`src/rtl/div_pipe_arbiter.sv`:
```
// Round-robin front end sharing one fixed-latency pipelined divider among NREQ requesters.
// Define DIV_PIPE_ARB_FIXED_PRIO_EN for fixed priority (lowest index wins, no RR pointer).
module div_pipe_arbiter #(
    parameter int WIDTH = 4,
    parameter int NREQ  = 2,
    parameter int LAT   = 8
) (
    input  logic                        clk,
    input  logic                        rst_n,
    input  logic [NREQ-1:0]             req_valid,
    output logic [NREQ-1:0]             req_ready,
    input  logic [NREQ*2*WIDTH-1:0]     req_dividend,
    input  logic [NREQ*WIDTH-1:0]       req_divisor,
    output logic [2*WIDTH-1:0]          div_dividend,
    output logic [WIDTH-1:0]            div_divisor,
    input  logic [2*WIDTH-1:0]          div_quotient,
    input  logic [WIDTH-1:0]            div_remainder,
    output logic [NREQ-1:0]             rsp_valid,
    output logic [2*WIDTH-1:0]          rsp_quotient,
    output logic [WIDTH-1:0]            rsp_remainder,
    output logic                        rsp_dbz,
    output logic [$clog2(LAT+2)-1:0]    inflight
);
    localparam int DW   = 2 * WIDTH;
    localparam int PTRW = $clog2(NREQ);
    localparam int CW   = $clog2(LAT + 2);

    logic [NREQ-1:0]       w_grant;
    logic [PTRW-1:0]       w_gidx;
    logic                  w_acc;
    logic [DW-1:0]         w_sel_dvd;
    logic [WIDTH-1:0]      w_sel_dvs;
    logic                  w_ret;
    logic [NREQ-1:0]       w_rsp_hot;

    logic [DW-1:0]         r_div_dvd;
    logic [WIDTH-1:0]      r_div_dvs;
    logic [LAT:0]          r_sv;
    logic [LAT:0][PTRW-1:0] r_sid;
    logic [LAT:0]          r_sdbz;
    logic [NREQ-1:0]       r_rsp_valid;
    logic [DW-1:0]         r_rsp_q;
    logic [WIDTH-1:0]      r_rsp_r;
    logic                  r_rsp_dbz;
    logic [CW-1:0]         r_inflight;

`ifndef DIV_PIPE_ARB_FIXED_PRIO_EN
    logic [PTRW-1:0]       r_ptr;
`endif

    // Rotating priority as two ascending scans: indices at/after the pointer first, then the wrap.
    always_comb begin
        w_grant = '0;
        w_gidx  = '0;
        w_acc   = 1'b0;
`ifndef DIV_PIPE_ARB_FIXED_PRIO_EN
        for (int unsigned i = 0; i < NREQ; i++) begin
            if (rst_n && !w_acc && req_valid[i] && (i >= 32'(r_ptr))) begin
                w_acc      = 1'b1;
                w_gidx     = PTRW'(i);
                w_grant[i] = 1'b1;
            end
        end
`endif
        for (int unsigned i = 0; i < NREQ; i++) begin
            if (rst_n && !w_acc && req_valid[i]) begin
                w_acc      = 1'b1;
                w_gidx     = PTRW'(i);
                w_grant[i] = 1'b1;
            end
        end
    end

    always_comb begin
        w_sel_dvd = '0;
        w_sel_dvs = '0;
        for (int unsigned i = 0; i < NREQ; i++) begin
            if (w_grant[i]) begin
                w_sel_dvd = req_dividend[i*DW +: DW];
                w_sel_dvs = req_divisor[i*WIDTH +: WIDTH];
            end
        end
    end

    assign w_ret = r_sv[LAT];

    always_comb begin
        w_rsp_hot = '0;
        for (int unsigned i = 0; i < NREQ; i++) begin
            w_rsp_hot[i] = (r_sid[LAT] == PTRW'(i));
        end
    end

    always_ff @(posedge clk or negedge rst_n) begin
        if (!rst_n) begin
            r_div_dvd   <= '0;
            r_div_dvs   <= '0;
            r_sv        <= '0;
            r_sid       <= '0;
            r_sdbz      <= '0;
            r_rsp_valid <= '0;
            r_rsp_q     <= '0;
            r_rsp_r     <= '0;
            r_rsp_dbz   <= 1'b0;
            r_inflight  <= '0;
        end else begin
            if (w_acc) begin
                r_div_dvd <= w_sel_dvd;
                r_div_dvs <= w_sel_dvs;
            end
            r_sv   <= {r_sv[LAT-1:0], w_acc};
            r_sid  <= {r_sid[LAT-1:0], w_gidx};
            r_sdbz <= {r_sdbz[LAT-1:0], w_acc && (w_sel_dvs == '0)};
            if (w_ret) begin
                r_rsp_valid <= w_rsp_hot;
                if (r_sdbz[LAT]) begin
                    r_rsp_q   <= '1;
                    r_rsp_r   <= '0;
                    r_rsp_dbz <= 1'b1;
                end else begin
                    r_rsp_q   <= div_quotient;
                    r_rsp_r   <= div_remainder;
                    r_rsp_dbz <= 1'b0;
                end
            end else begin
                r_rsp_valid <= '0;
                r_rsp_dbz   <= 1'b0;
            end
            if (w_acc && !w_ret) begin
                r_inflight <= r_inflight + CW'(1);
            end else if (!w_acc && w_ret) begin
                r_inflight <= r_inflight - CW'(1);
            end
        end
    end

`ifndef DIV_PIPE_ARB_FIXED_PRIO_EN
    always_ff @(posedge clk or negedge rst_n) begin
        if (!rst_n) begin
            r_ptr <= '0;
        end else if (w_acc) begin
            r_ptr <= (w_gidx == PTRW'(NREQ - 1)) ? '0 : w_gidx + PTRW'(1);
        end
    end
`endif

    assign req_ready     = w_grant;
    assign div_dividend  = r_div_dvd;
    assign div_divisor   = r_div_dvs;
    assign rsp_valid     = r_rsp_valid;
    assign rsp_quotient  = r_rsp_q;
    assign rsp_remainder = r_rsp_r;
    assign rsp_dbz       = r_rsp_dbz;
    assign inflight      = r_inflight;

endmodule

```
`config.mk`:
```
export PLATFORM = ihp-sg13g2
export DESIGN_NAME = div_pipe_arbiter
export DESIGN_NICKNAME = d
export VERILOG_FILES = /design/src/rtl/div_pipe_arbiter.sv
export SDC_FILE = /design/constraint.sdc
export NUM_CORES = 1
export LEC_CHECK = 0
export BUFFER_PORTS_ARGS = -buffer_cell sg13g2_buf_4
export CORE_MARGIN = 20
export CORE_UTILIZATION = 40
export DETAILED_ROUTE_END_ITERATION = 16
export HOLD_SLACK_MARGIN = 0.05
export PLACE_DENSITY = 0.66
export REMOVE_ABC_BUFFERS = 1
export SYNTH_ARGS = -nofsm -noshare
export SYNTH_HDL_FRONTEND = slang
export SYNTH_SLANG_ARGS = --single-unit
```
`constraint.sdc`:
```
create_clock -name clk -period 1.5 [get_ports clk]
set_input_delay 0.15 -clock clk [delete_from_list [all_inputs] [get_ports clk]]
set_output_delay 0.15 -clock clk [all_outputs]
set_load 0.02 [all_outputs]
```
# Word-level counts from Yosys, hierarchy flattened
# Cells that the tools add are included.
[totals] regBits=59 inputBits=40 out_inout_bits=33 word_cells=63
[op_classes] n_addsub=3 order_cmp=1 muxes=21 bitwise=1 reduce_logical=18
[op_table] operator="$mux 8" count=3
[op_table] operator="$mux 4" count=5
[op_table] operator="$mux 1" count=12
[op_table] operator="$logic_and 1x1->1" count=11
[op_table] operator="$logic_not 1->1" count=5
[op_table] operator="$add 4x1->4 const B" count=1
[op_table] operator="$logic_not 4->1" count=1
[op_table] operator="$sub 4x1->4 const B" count=1
[op_table] operator="$mux 2" count=1
[op_table] operator="$reduce_bool 2->1" count=1
[op_table] operator="$add 1x1->1 const B" count=1
[op_table] operator="$ge 1x1->1 const A" count=1
[op_table] operator="$not 1->1" count=1

# Depth between registers and ports, before layout
# Gate-level depths: netlist (run 1).
[logic_depth] word_depth=19 ltp_mapped=6 ltp_nobuf=4

# Least setup slack after synthesis (run 1)
# Ideal clock, no wire load.
[synth_timing] kind="input-to-reg" start="input port rst_n" end="register r_inflight[1], in the netlist inflight[1]" setup_time_ns=0.126 arrival_ns=0.674 setup_slack_ns=0.701 stages=6 n_path_buf=2 path_cell_list="buf_8 -> o21ai_1 -> buf_8 -> nor2b_2 -> a22oi_1 -> xnor2_1"
[synth_via] elab_chain_len=18 elab_cells_between_ends=20
[synth_lines] item="start, declared" line_no="9" text="input logic rst_n,"
[synth_lines] item="$logic_and 1x1->1 (2 in series)" line_no="58" text="if (rst_n && !w_acc && req_valid[i] && (i >= 32'(r_ptr))) begin"
[synth_lines] item="$mux 1" line_no="58"
[synth_lines] item="$logic_not 1->1" line_no="58"
[synth_lines] item="$logic_and 1x1->1 (2 in series)" line_no="58"
[synth_lines] item="$mux 1" line_no="58"
[synth_lines] item="$logic_not 1->1" line_no="66" text="if (rst_n && !w_acc && req_valid[i]) begin"
[synth_lines] item="$logic_and 1x1->1 (2 in series)" line_no="66"
[synth_lines] item="$mux 1" line_no="66"
[synth_lines] item="$logic_not 1->1" line_no="66"
[synth_lines] item="$logic_and 1x1->1 (2 in series)" line_no="66"
[synth_lines] item="$mux 1 (*)" line_no="66"
[synth_lines] item="$logic_not 1->1" line_no="131" text="end else if (!w_acc && w_ret) begin"
[synth_lines] item="$logic_and 1x1->1" line_no="131"
[synth_lines] item="$reduce_bool 2->1 (no line)"
[synth_lines] item="end signal, assigned" line_no="130" text="r_inflight <= r_inflight + CW'(1);"
[synth_lines] item="end signal, assigned" line_no="132" text="r_inflight <= r_inflight - CW'(1);"
[synth_lines] item="end, declared" line_no="45" text="logic [CW-1:0] r_inflight;"
# Every way passes the cells marked *; elsewhere a longest branch is shown, timed or not.
# A chain may end at the register's enable or synchronous reset.

# Final worst setup path (run 1)
[layout_timing] start="register r_ptr" end="register r_div_dvd[5], in the netlist div_dividend[5]"
[layout_via] elab_chain_len=16 elab_cells_between_ends=20
[layout_lines] item="start, declared" line_no="48" text="logic [PTRW-1:0] r_ptr;"
[layout_lines] item="start signal, assigned" line_no="142" text="r_ptr <= (w_gidx == PTRW'(NREQ - 1)) ? '0 : w_gidx + PTRW'(1);"
[layout_lines] item="$ge 1x1->1 (*)" line_no="58"
[layout_lines] item="$logic_and 1x1->1 (*)" line_no="58"
[layout_lines] item="$mux 1 (*)" line_no="58"
[layout_lines] item="$logic_not 1->1" line_no="58"
[layout_lines] item="$logic_and 1x1->1 (2 in series)" line_no="58"
[layout_lines] item="$mux 1" line_no="58"
[layout_lines] item="$logic_not 1->1" line_no="66"
[layout_lines] item="$logic_and 1x1->1 (2 in series)" line_no="66"
[layout_lines] item="$mux 1" line_no="66"
[layout_lines] item="$logic_not 1->1" line_no="66"
[layout_lines] item="$logic_and 1x1->1 (2 in series)" line_no="66"
[layout_lines] item="$mux 1" line_no="66"
[layout_lines] item="$mux 8" line_no="78" text="if (w_grant[i]) begin"
[layout_lines] item="end signal, assigned" line_no="108" text="r_div_dvd <= w_sel_dvd;"
[layout_lines] item="end, declared" line_no="36" text="logic [DW-1:0] r_div_dvd;"
# Marked as above.

==> results of run 1 <==
-- cell type report --
cell class	instances	share of cell area [%]
Multi-Input combinational cell	74	13.3
Clock buffer	17	6.71
Sequential cell	59	49.5
Inverter	29	2.73
Timing Repair Buffer	117	27.4
Clock inverter	5	0.466
-- report_power, final --
group / internal (W) / switching, W
clock network: 0.000810 / 0.000423
registers: 0.00235 / 0.0000849
logic: 0.000318 / 0.000246
total: 0.00348 / 0.000754
-- final timing paths --
path                                    from  slack [ns]                          end
max in group asynchronous              rst_n        0.47       rsp_valid[1]$_DFF_PN0_
max                        r_ptr$_DFFE_PN0P_        0.16  div_dividend[5]$_DFFE_PN0P_
min in group asynchronous              rst_n        0.40   div_divisor[3]$_DFFE_PN0P_
min                         req_dividend[10]        0.06  div_dividend[2]$_DFFE_PN0P_
max reg2reg                r_ptr$_DFFE_PN0P_        0.16  div_dividend[5]$_DFFE_PN0P_
min reg2reg                r_sv[6]$_DFF_PN0_        0.19            r_sv[7]$_DFF_PN0_
-- sequential cells by signal, summed over array words and instances, names as in the netlist --
signal         flops
r_sdbz             9
r_sid              9
r_sv               9
div_dividend       8
rsp_quotient       8
div_divisor        4
inflight           4
rsp_remainder      4
rsp_valid          2
r_ptr              1
rsp_dbz            1
-- layer usage --
layer   wire length [um]  track usage (%)
Metal3              3640             9.89
Metal2              3800             13.0
Metal4                11                0
Metal5                 0                0
-- per-stage QoR --
step                power (W)  hold WS [ns]  utilization [%]
global placement      0.00298         0.184             53.9
floorplan             0.00266         0.184                -
detailed placement    0.00299         0.184             53.9
global route          0.00440        0.0534             62.8
CTS                   0.00427        0.0541             62.8
finish                0.00424        0.0608             62.8
-- logic make-up after synthesis --
family / after synthesis / share of synthesized area, %
and+or+nand+nor: 29 / 6.95
buffers and inverters: 36 / 6.40
xor gates and xnor gates: 5 / 1.85
DFF: 59 / 73.8
muxes: 2 / 0.927
AOI/OAI and AO/OA: 38 / 10.0
-- synth_stat cells (all sizes together) --
cell and n:
a21o 3, a21oi 2, a22oi 21, and2 3, and3 2, buf 7, dfrbpq 59, inv 29
mux2 2, nand2 5, nand2b 3, nand3b 1, nand4 3, nor2 4, nor2b 6, nor3 1
nor4 1, o21ai 12, xnor2 4, xor2 1
-- worst max-delay path, stage by stage (launching register included) --
cell           delay (ns)
dfrbpq_1             0.20
nand2b_1             0.11
and3_1               0.18
buf_1                0.18
a22oi_1              0.10
dlygate4sd3_1        0.40
o21ai_1              0.04
==> impl_metrics.ini, run 1 <==
[clock_tree]
clkTransAtPathRegs_ns = 0.03
tritoncts = done
postCtsHoldBufs = 25
post_cts.repair.setup_buffers = 0
numCtsBuffers = 17
post_cts_resize_count = 0
numClockSinks = 59
ctsRootBufferMaster = buf_4
worst_skew_pair.late_latency_ns = 0.32
clk_path_buf_depth = 2
htreeDepth = 4

[min_path]
min-delay-path-class = primary input to register
hold-path-cell-count = 3

[drt]
via_count = 1565
drt_drc_violations_left = 0
average_detailed_routed_wire_length_per_instance_um = 24.8
drtAntennaViolNets = 0
detail_route.wirelength_um = 7450
drtIter0Drc = 85
drt-vias-per-instance = 5.20
router_iterations_before_antenna_repair = 2

[synthesis]
synth_seq_cells = 59
synth_top_area_share_pct = 73.8
mappedNetlistArea_um2 = 3920
yosys-top-cells-area = dfrbpq_1 (74%), a22oi_1 (5.8%), inv_1 (3.9%), o21ai_1 (2.8%), xnor2_1 (1.5%)
post_synth_num_cell_types = 25
syn-mean-instance-area_um2 = 23.2
count_of_mapped_cells_out_of_synthesis = 169
synth_seq_area_share_pct = 73.8
synth.yosys.warnings = 1
synth_area_leader_cell = dfrbpq_1

[timing]
final.min_clock_period_ns = 1.34
tightest_slew_ns = 0.303
timing.final.max_slew_violations = 0
rsz_0062_raised_after_global_routing = false
finalWorstSetupSlack_ns = 0.157
drv_fanout = 1
maxSlewHeadroom_pct = 87.9
period_share_pct = 89.5
fin_tns_setup_ns = 0
final-hold-violation-count = 0
fmax_ghz = 0.744
worst_clk_skew_ns = 0.00327
finalSetupViolCount = 0

[cells_and_area]
finalInstanceArea_um2 = 5840
layout_commonest_cell = buf_4
layout-drive-gt1-share_pct = 30.6
area.sequential_um2 = 2890
layout.cells.most_common_list = buf_4 (73), dfrbpq_1 (59), inv_1 (33), dlygate4sd3_1 (25), a22oi_1 (21)
final_nets = 338
flow.area_growth_from_synthesis_pct = 49.2
finish.cell_count_without_fillers = 301
area_of_combinational_cells_with_multiple_inputs_um2 = 775
fillerInstances = 446
diodes = 0

[global_route]
maximum_number_of_pins_on_one_net_before_global_route_repair = 17
first_pass_grt_wire_length_um = 11700
grt_overflow_total = 0
first_global_vias = 1782
total_global_routing_track_utilization_pct = 5.63
antenna_violations_before_repair = 0

[place]
pre_cts_slack_ns = 0.467
place.gp.congestion = 0.559
placed_cell_area_um2 = 5020
detailed_place_hpwl_um = 5510
dp_cells = 254
placement.io_buffers = 72

[job]
cap_violations = 0

[floorplanning]
die_x_um = 139
floorplan.initialDensity_pct = 42.1
fp.dieH_um = 139
design.die.area_um2 = 19300
n_tap_cell = 0
floorplan.core_area_um2 = 9300
rows = 25
ios = 73

[worst_setup_path]
critPathRequiredTime_ns = 1.69
worst_r2r_path_depth = 6
critical_path.startpoint_type = register
crit_path_max_fanout = 8
worstSetupPathType = register to register
critPathArrivalTime_ns = 1.54
category_of_the_worst_setup_path_capture_point = register

[pwr]
ir_drop_mv = 7.56
power_dens_cells_nw_per_um2 = 725
p_leak_nw = 271

[outcome]
violations = max-fanout violations
outcome = finished, violations left
Power figures use the tool's default switching activity.
==> run 2, diff against run 1 <==
- ABC_AREA: default -> 1
- BUFFER_PORTS_ARGS: -buffer_cell sg13g2_buf_4 -> default
- DONT_BUFFER_PORTS: default -> 1
- PLACE_DENSITY: 0.66 -> 0.57
==> impl_metrics.ini, run 2 <==
[timing]
final.min_clock_period_ns = 1.28
drv_fanout = 2
rsz_0062_raised_after_global_routing = false
period_share_pct = 85.1
fmax_ghz = 0.783
final-hold-violation-count = 0
worst_clk_skew_ns = 0.00122
fin_tns_setup_ns = 0
maxSlewHeadroom_pct = 88.3
finalSetupViolCount = 0
tightest_slew_ns = 0.293
timing.final.max_slew_violations = 0

[cells_and_area]
layout_commonest_cell = dfrbpq_1
reg.largest.list = r_sdbz (9), r_sid (9), r_sv (9)
final_nets = 294
flow.area_growth_from_synthesis_pct = 27.1
layout.cells.most_common_list = dfrbpq_1 (59), inv_1 (41), dlygate4sd3_1 (37), nand2_1 (36), buf_8 (16)
diodes = 0
layout-drive-gt1-share_pct = 11.7
fillerInstances = 469

[pwr]
ir_drop_mv = 21.1
power_dens_cells_nw_per_um2 = 813
p_leak_nw = 316
total_power_w = 0.00412

[drt]
router_iterations_before_antenna_repair = 4
detailroute.wirelength.metal4_um = 255
routed-wl-metal3_um = 3470
routedLengthmetal2_um = 3350
drt_drc_violations_left = 0
drt-vias-per-instance = 5.91
average_detailed_routed_wire_length_per_instance_um = 27.5
drtAntennaViolNets = 0
detail_route.wirelength_um = 7070
drtIter0Drc = 119
via_count = 1519

[min_path]
min-delay-path-class = primary input to register
hp-start = rst_n
hold-path-cell-count = 2
hold_path_end = r_ptr$_DFFE_PN0P_

[global_route]
antenna_violations_before_repair = 0
grt_overflow_total = 0
first_pass_grt_wire_length_um = 10500
maximum_number_of_pins_on_one_net_before_global_route_repair = 63
total_global_routing_track_utilization_pct = 5.04
first_global_vias = 1562

[clock_tree]
worst_skew_pair.late_latency_ns = 0.32
clk_path_buf_depth = 2
tritoncts = done
numClockSinks = 59
clkTransAtPathRegs_ns = 0.03
htreeDepth = 4
ctsRootBufferMaster = buf_4
post_cts.repair.setup_buffers = 0
numCtsBuffers = 17

[synthesis]
mappedNetlistArea_um2 = 3990
synth_area_leader_cell = dfrbpq_1
synth_seq_area_share_pct = 72.5
synthMostInstantiatedCell = dfrbpq_1
yosys-top-cells-area = dfrbpq_1 (72%), nand2_1 (6.6%), inv_1 (4.9%), a22oi_1 (3.8%), o21ai_1 (3.0%)
count_of_mapped_cells_out_of_synthesis = 195
synth.yosys.warnings = 1
post_synth_num_cell_types = 21
synth_seq_cells = 59
syn-mean-instance-area_um2 = 20.5
post_synth_most_frequent_cells = dfrbpq_1 (59), inv_1 (36), nand2_1 (36)
synth_top_area_share_pct = 72.5
yosys_most_used_dff = dfrbpq_1

[floorplanning]
n_tap_cell = 0
rows = 25
ios = 73
floorplan.core_area_um2 = 9390
die_x_um = 140
design.die.area_um2 = 19600
floorplan.initialDensity_pct = 42.5
fp.dieH_um = 140

[worst_setup_path]
worst_r2r_endpoint = div_dividend[7]$_DFFE_PN0P_
crit_family = buffers and inverters
crit_slowest_cell = dlygate4sd3_1
critical_path.startpoint_type = register
critical_path_cell_count = 7
timing.critical_path.buf_inv = 3
flop2flop_setup_slack_ns = 0.22
timing.critical_path.slowest_cell_delay_ns = 0.37
worstSetupPathType = register to register
critPathRequiredTime_ns = 1.70
critical_path.reg2reg.startpoint = r_ptr$_DFFE_PN0P_
worst_r2r_path_depth = 7
critical_path.cell_chain = inv_4 > a21oi_2 > nor2_2 > buf_1 > nand2_1 > nand3_1 > dlygate4sd3_1
category_of_the_worst_setup_path_capture_point = register
crit_path_max_fanout = 6
critPathArrivalTime_ns = 1.48

[outcome]
outcome = finished, violations left
violations = max-fanout violations

[place]
detailed_place_hpwl_um = 4960
placement.io_buffers = 0
place.gp.congestion = 0.622

[job]
cap_violations = 0
[run 2: worst max-delay path by stage]
stage                                  end  slack (ns)               from
6_report       div_dividend[7]$_DFFE_PN0P_        0.22  r_ptr$_DFFE_PN0P_
2_1_floorplan          r_sdbz[0]$_DFF_PN0_        0.39       req_valid[0]
3_5_place_dp           r_sdbz[0]$_DFF_PN0_        0.45       req_valid[0]
4_1_cts        div_dividend[0]$_DFFE_PN0P_        0.23  r_ptr$_DFFE_PN0P_
3_3_place_gp           r_sdbz[0]$_DFF_PN0_        0.51       req_valid[0]
5_1_grt        div_dividend[7]$_DFFE_PN0P_        0.14  r_ptr$_DFFE_PN0P_
[run 2: layout make-up]
class / instances / area [um2] / share of cell area [%]
multi-input combinational: 92 / 833 / 16.4
inverter: 39 / 225 / 4.44
clock buffer: 17 / 392 / 7.73
sequential: 59 / 2890 / 57.0
clock inverter: 5 / 27.2 / 0.537
timing repair buffer: 45 / 700 / 13.8
[run 2: cells by family (layout without fill, tap and decap cells)]
family / Yosys count / in the layout / share of synthesized area, %
AO/OA/AOI/OAI: 33 / 33 / 8.50
XOR/XNOR: 1 / 1 / 0.364
buffers and inverters: 44 / 106 / 6.64
flip-flops: 59 / 59 / 72.5
AND/OR/NAND/NOR: 58 / 58 / 12.0
[run 2: per-layer routing]
| metal | share of wire (%) | vias up | GRT usage [%] |
|---|---|---|---|
| Metal5 | 0 | - | 0 |
| Metal2 | 47 | 691 | 12.2 |
| Metal3 | 49 | 43 | 8.40 |
| Metal4 | 3.6 | 0 | 0 |
| Metal1 | - | 785 | - |
[run 2: repair_timing]
| item | in CTS | in global routing |
|---|---|---|
| hold buffers | 36 | 2 |
| hold endpoints to repair | 84 | 59 |
| gates resized for setup | 0 | 0 |
| endpoints found under the setup margin | 0 | 0 |
[run 2: stage by stage]
| step | setup slack (ns) | utilization [%] | cell area, um2 | instances | hold slack, ns |
|---|---|---|---|---|---|
| 2_1_floorplan | 0.390 | - | 3950 | 190 | 0.184 |
| 3_3_place_gp | 0.505 | 42.6 | 4000 | 197 | 0.186 |
| 3_5_place_dp | 0.452 | 42.6 | 4000 | 197 | 0.184 |
| 4_1_cts | 0.235 | 53.3 | 5010 | 255 | -0.0638 |
| 5_1_grt | 0.140 | 54.0 | 5070 | 257 | 0.0529 |
| 6_report | 0.223 | 54.0 | 5070 | 257 | 0.0616 |
[run 2: where the power goes]
| group | internal (W) | total, W | switching, W |
|---|---|---|---|
| Sequential | 0.00237 | 0.00256 | 0.000189 |
| Combinational | 0.000179 | 0.000342 | 0.000163 |
| Clock | 0.000809 | 0.00122 | 0.000414 |
==> run 3, diff against run 2 <==
- ABC_AREA: 1 -> 0
- PLACE_DENSITY: 0.57 -> 0.58
==> impl_metrics.ini, run 3 (synthesis gave the netlist of run 1 again) <==
[floorplanning]
floorplan.core_area_um2 = 9300
die_x_um = 139
floorplan.initialDensity_pct = 42.1
n_tap_cell = 0
rows = 25
design.die.area_um2 = 19300
fp.dieH_um = 139
ios = 73

[pwr]
p_leak_nw = 313
power_dens_cells_nw_per_um2 = 815
total_power_w = 0.00406
ir_drop_mv = 4.19

[worst_setup_path]
crit_family = buffers and inverters
critical_path.startpoint_type = register
category_of_the_worst_setup_path_capture_point = register
crit_slowest_cell = dlygate4sd3_1
timing.critical_path.slowest_cell_delay_ns = 0.39
worst_path_most_repeated_cell = dlygate4sd3_1
critPathRequiredTime_ns = 1.71
critPathArrivalTime_ns = 1.64
worstSetupPathType = register to register
critical_path.cell_chain = nand2_2 > nand4_1 > dlygate4sd3_1 > o21ai_1 > dlygate4sd3_1 > a21o_1
crit_path_max_fanout = 5
timing.critical_path.buf_inv = 2

[cells_and_area]
flow.area_growth_from_synthesis_pct = 27.2
area_of_combinational_cells_with_multiple_inputs_um2 = 778
fillerInstances = 470
finalInstanceArea_um2 = 4980
layout_commonest_cell = dfrbpq_1
layout.cells.most_common_list = dfrbpq_1 (59), dlygate4sd3_1 (39), inv_1 (33), a22oi_1 (21), buf_8 (16)
diodes = 0
final_nets = 268
layout-drive-gt1-share_pct = 9.96
area.sequential_um2 = 2890
reg.largest.list = r_sdbz (9), r_sid (9), r_sv (9)
finish.cell_count_without_fillers = 231
utilization_pct = 53.6

[clock_tree]
numCtsBuffers = 17
clkTransAtPathRegs_ns = 0.03
ctsRootBufferMaster = buf_4
clk_path_buf_depth = 2
worst_skew_pair.late_latency_ns = 0.32
numClockSinks = 59
htreeDepth = 4
post_cts.repair.setup_buffers = 0
tritoncts = done

[drt]
detailroute.wirelength.metal4_um = 207
routedLengthmetal2_um = 3600
routed-wl-metal3_um = 3270
drtAntennaViolNets = 0
drt-vias-per-instance = 6.14
drt_drc_violations_left = 0
router_iterations_before_antenna_repair = 4
routed.top_layer = Metal4
average_detailed_routed_wire_length_per_instance_um = 30.6
via_count = 1418
detail_route.wirelength_um = 7080
drtIter0Drc = 92

[timing]
fin_tns_setup_ns = 0
drv_fanout = 2
worst_clk_skew_ns = 0.00488
final.min_clock_period_ns = 1.43
final-hold-violation-count = 0
timing.final.max_slew_violations = 0
finalSetupViolCount = 0
period_share_pct = 95.5
maxSlewHeadroom_pct = 89.3
fmax_ghz = 0.698
rsz_0062_raised_after_global_routing = false
tightest_slew_ns = 0.268

[global_route]
first_pass_grt_wire_length_um = 10400
maximum_number_of_pins_on_one_net_before_global_route_repair = 70
grt_overflow_total = 0
total_global_routing_track_utilization_pct = 5.10
first_global_vias = 1439
antenna_violations_before_repair = 0

[place]
detailed_place_hpwl_um = 4630
placement.io_buffers = 0
placed_cell_area_um2 = 3880
dp_cells = 169
place.gp.congestion = 0.578

[outcome]
violations = max-fanout violations
outcome = finished, violations left

[min_path]
min-delay-path-class = primary input to async pin

[job]
cap_violations = 0
==> run 3: cell types whose count changed in the layout (fill, tap and decap cells not counted), moves of 3 or more <==
cell / change
a22oi_1: +7
and2_1: +3
inv_1: -8
nand2_1: -32
nand2b_1: +3
nand3_1: -10
nor2b_1: +5
xnor2_1: +3
==> run 3: worst reg2reg max path, delay by kind of cell, from the launching register on <==
family / cells / stage delay, ns
AO/OA/AOI/OAI: 2 / 0.17
buffers and inverters: 2 / 0.76
flip-flops: 1 / 0.22
AND/OR/NAND/NOR: 2 / 0.18
==> run 3: cell type report <==
class	count	area share (%)
multi-input combinational	74	15.6
clock inverter	5	0.546
timing repair buffer	47	14.7
sequential	59	58.0
inverter	29	3.20
clock buffer	17	7.87
==> run 3: metrics by stage <==
stage                     setup WS (ns)  hold slack, ns
after detailed placement          0.465           0.184
after CTS                        0.0574         -0.0566
final                            0.0677          0.0556
after global routing             0.0281          0.0511
after floorplan                   0.558           0.184
after global placement            0.513           0.185
==> run 3: worst paths after layout <==
kind	startpoint	end	slack (ns)	cells past startpoint
setup / recovery	r_ptr$_DFFE_PN0P_	div_divisor[3]$_DFFE_PN0P_	0.07	6
hold / removal	rst_n	r_sid[0]$_DFF_PN0_	0.06	1
setup reg to reg	r_ptr$_DFFE_PN0P_	div_divisor[3]$_DFFE_PN0P_	0.07	6
hold reg to reg	r_sdbz[3]$_DFF_PN0_	r_sdbz[4]$_DFF_PN0_	0.19	0
max in group asynchronous	rst_n	r_sdbz[5]$_DFF_PN0_	1.39	1
min in group clk	rst_n	r_ptr$_DFFE_PN0P_	0.06	2
==> run 3: where the power goes <==
group          internal [W]  switching [W]  total [W]
sequential          0.00236       0.000196    0.00255
combinational      0.000158       0.000112   0.000270
clock              0.000810       0.000431    0.00124
total               0.00332       0.000738    0.00406
==> run 3: timing repair <==
action                                  in CTS  in global routing
resized for setup                            0                  2
hold buffers                                38                  2
endpoints found under the setup margin       0                  2
endpoints found under the hold margin       85                 59
==> run 3: per-layer routing <==
layer	up-vias	track usage [%]
Metal5	-	0
Metal2	647	13.0
Metal3	40	8.02
Metal1	731	-
Metal4	0	0
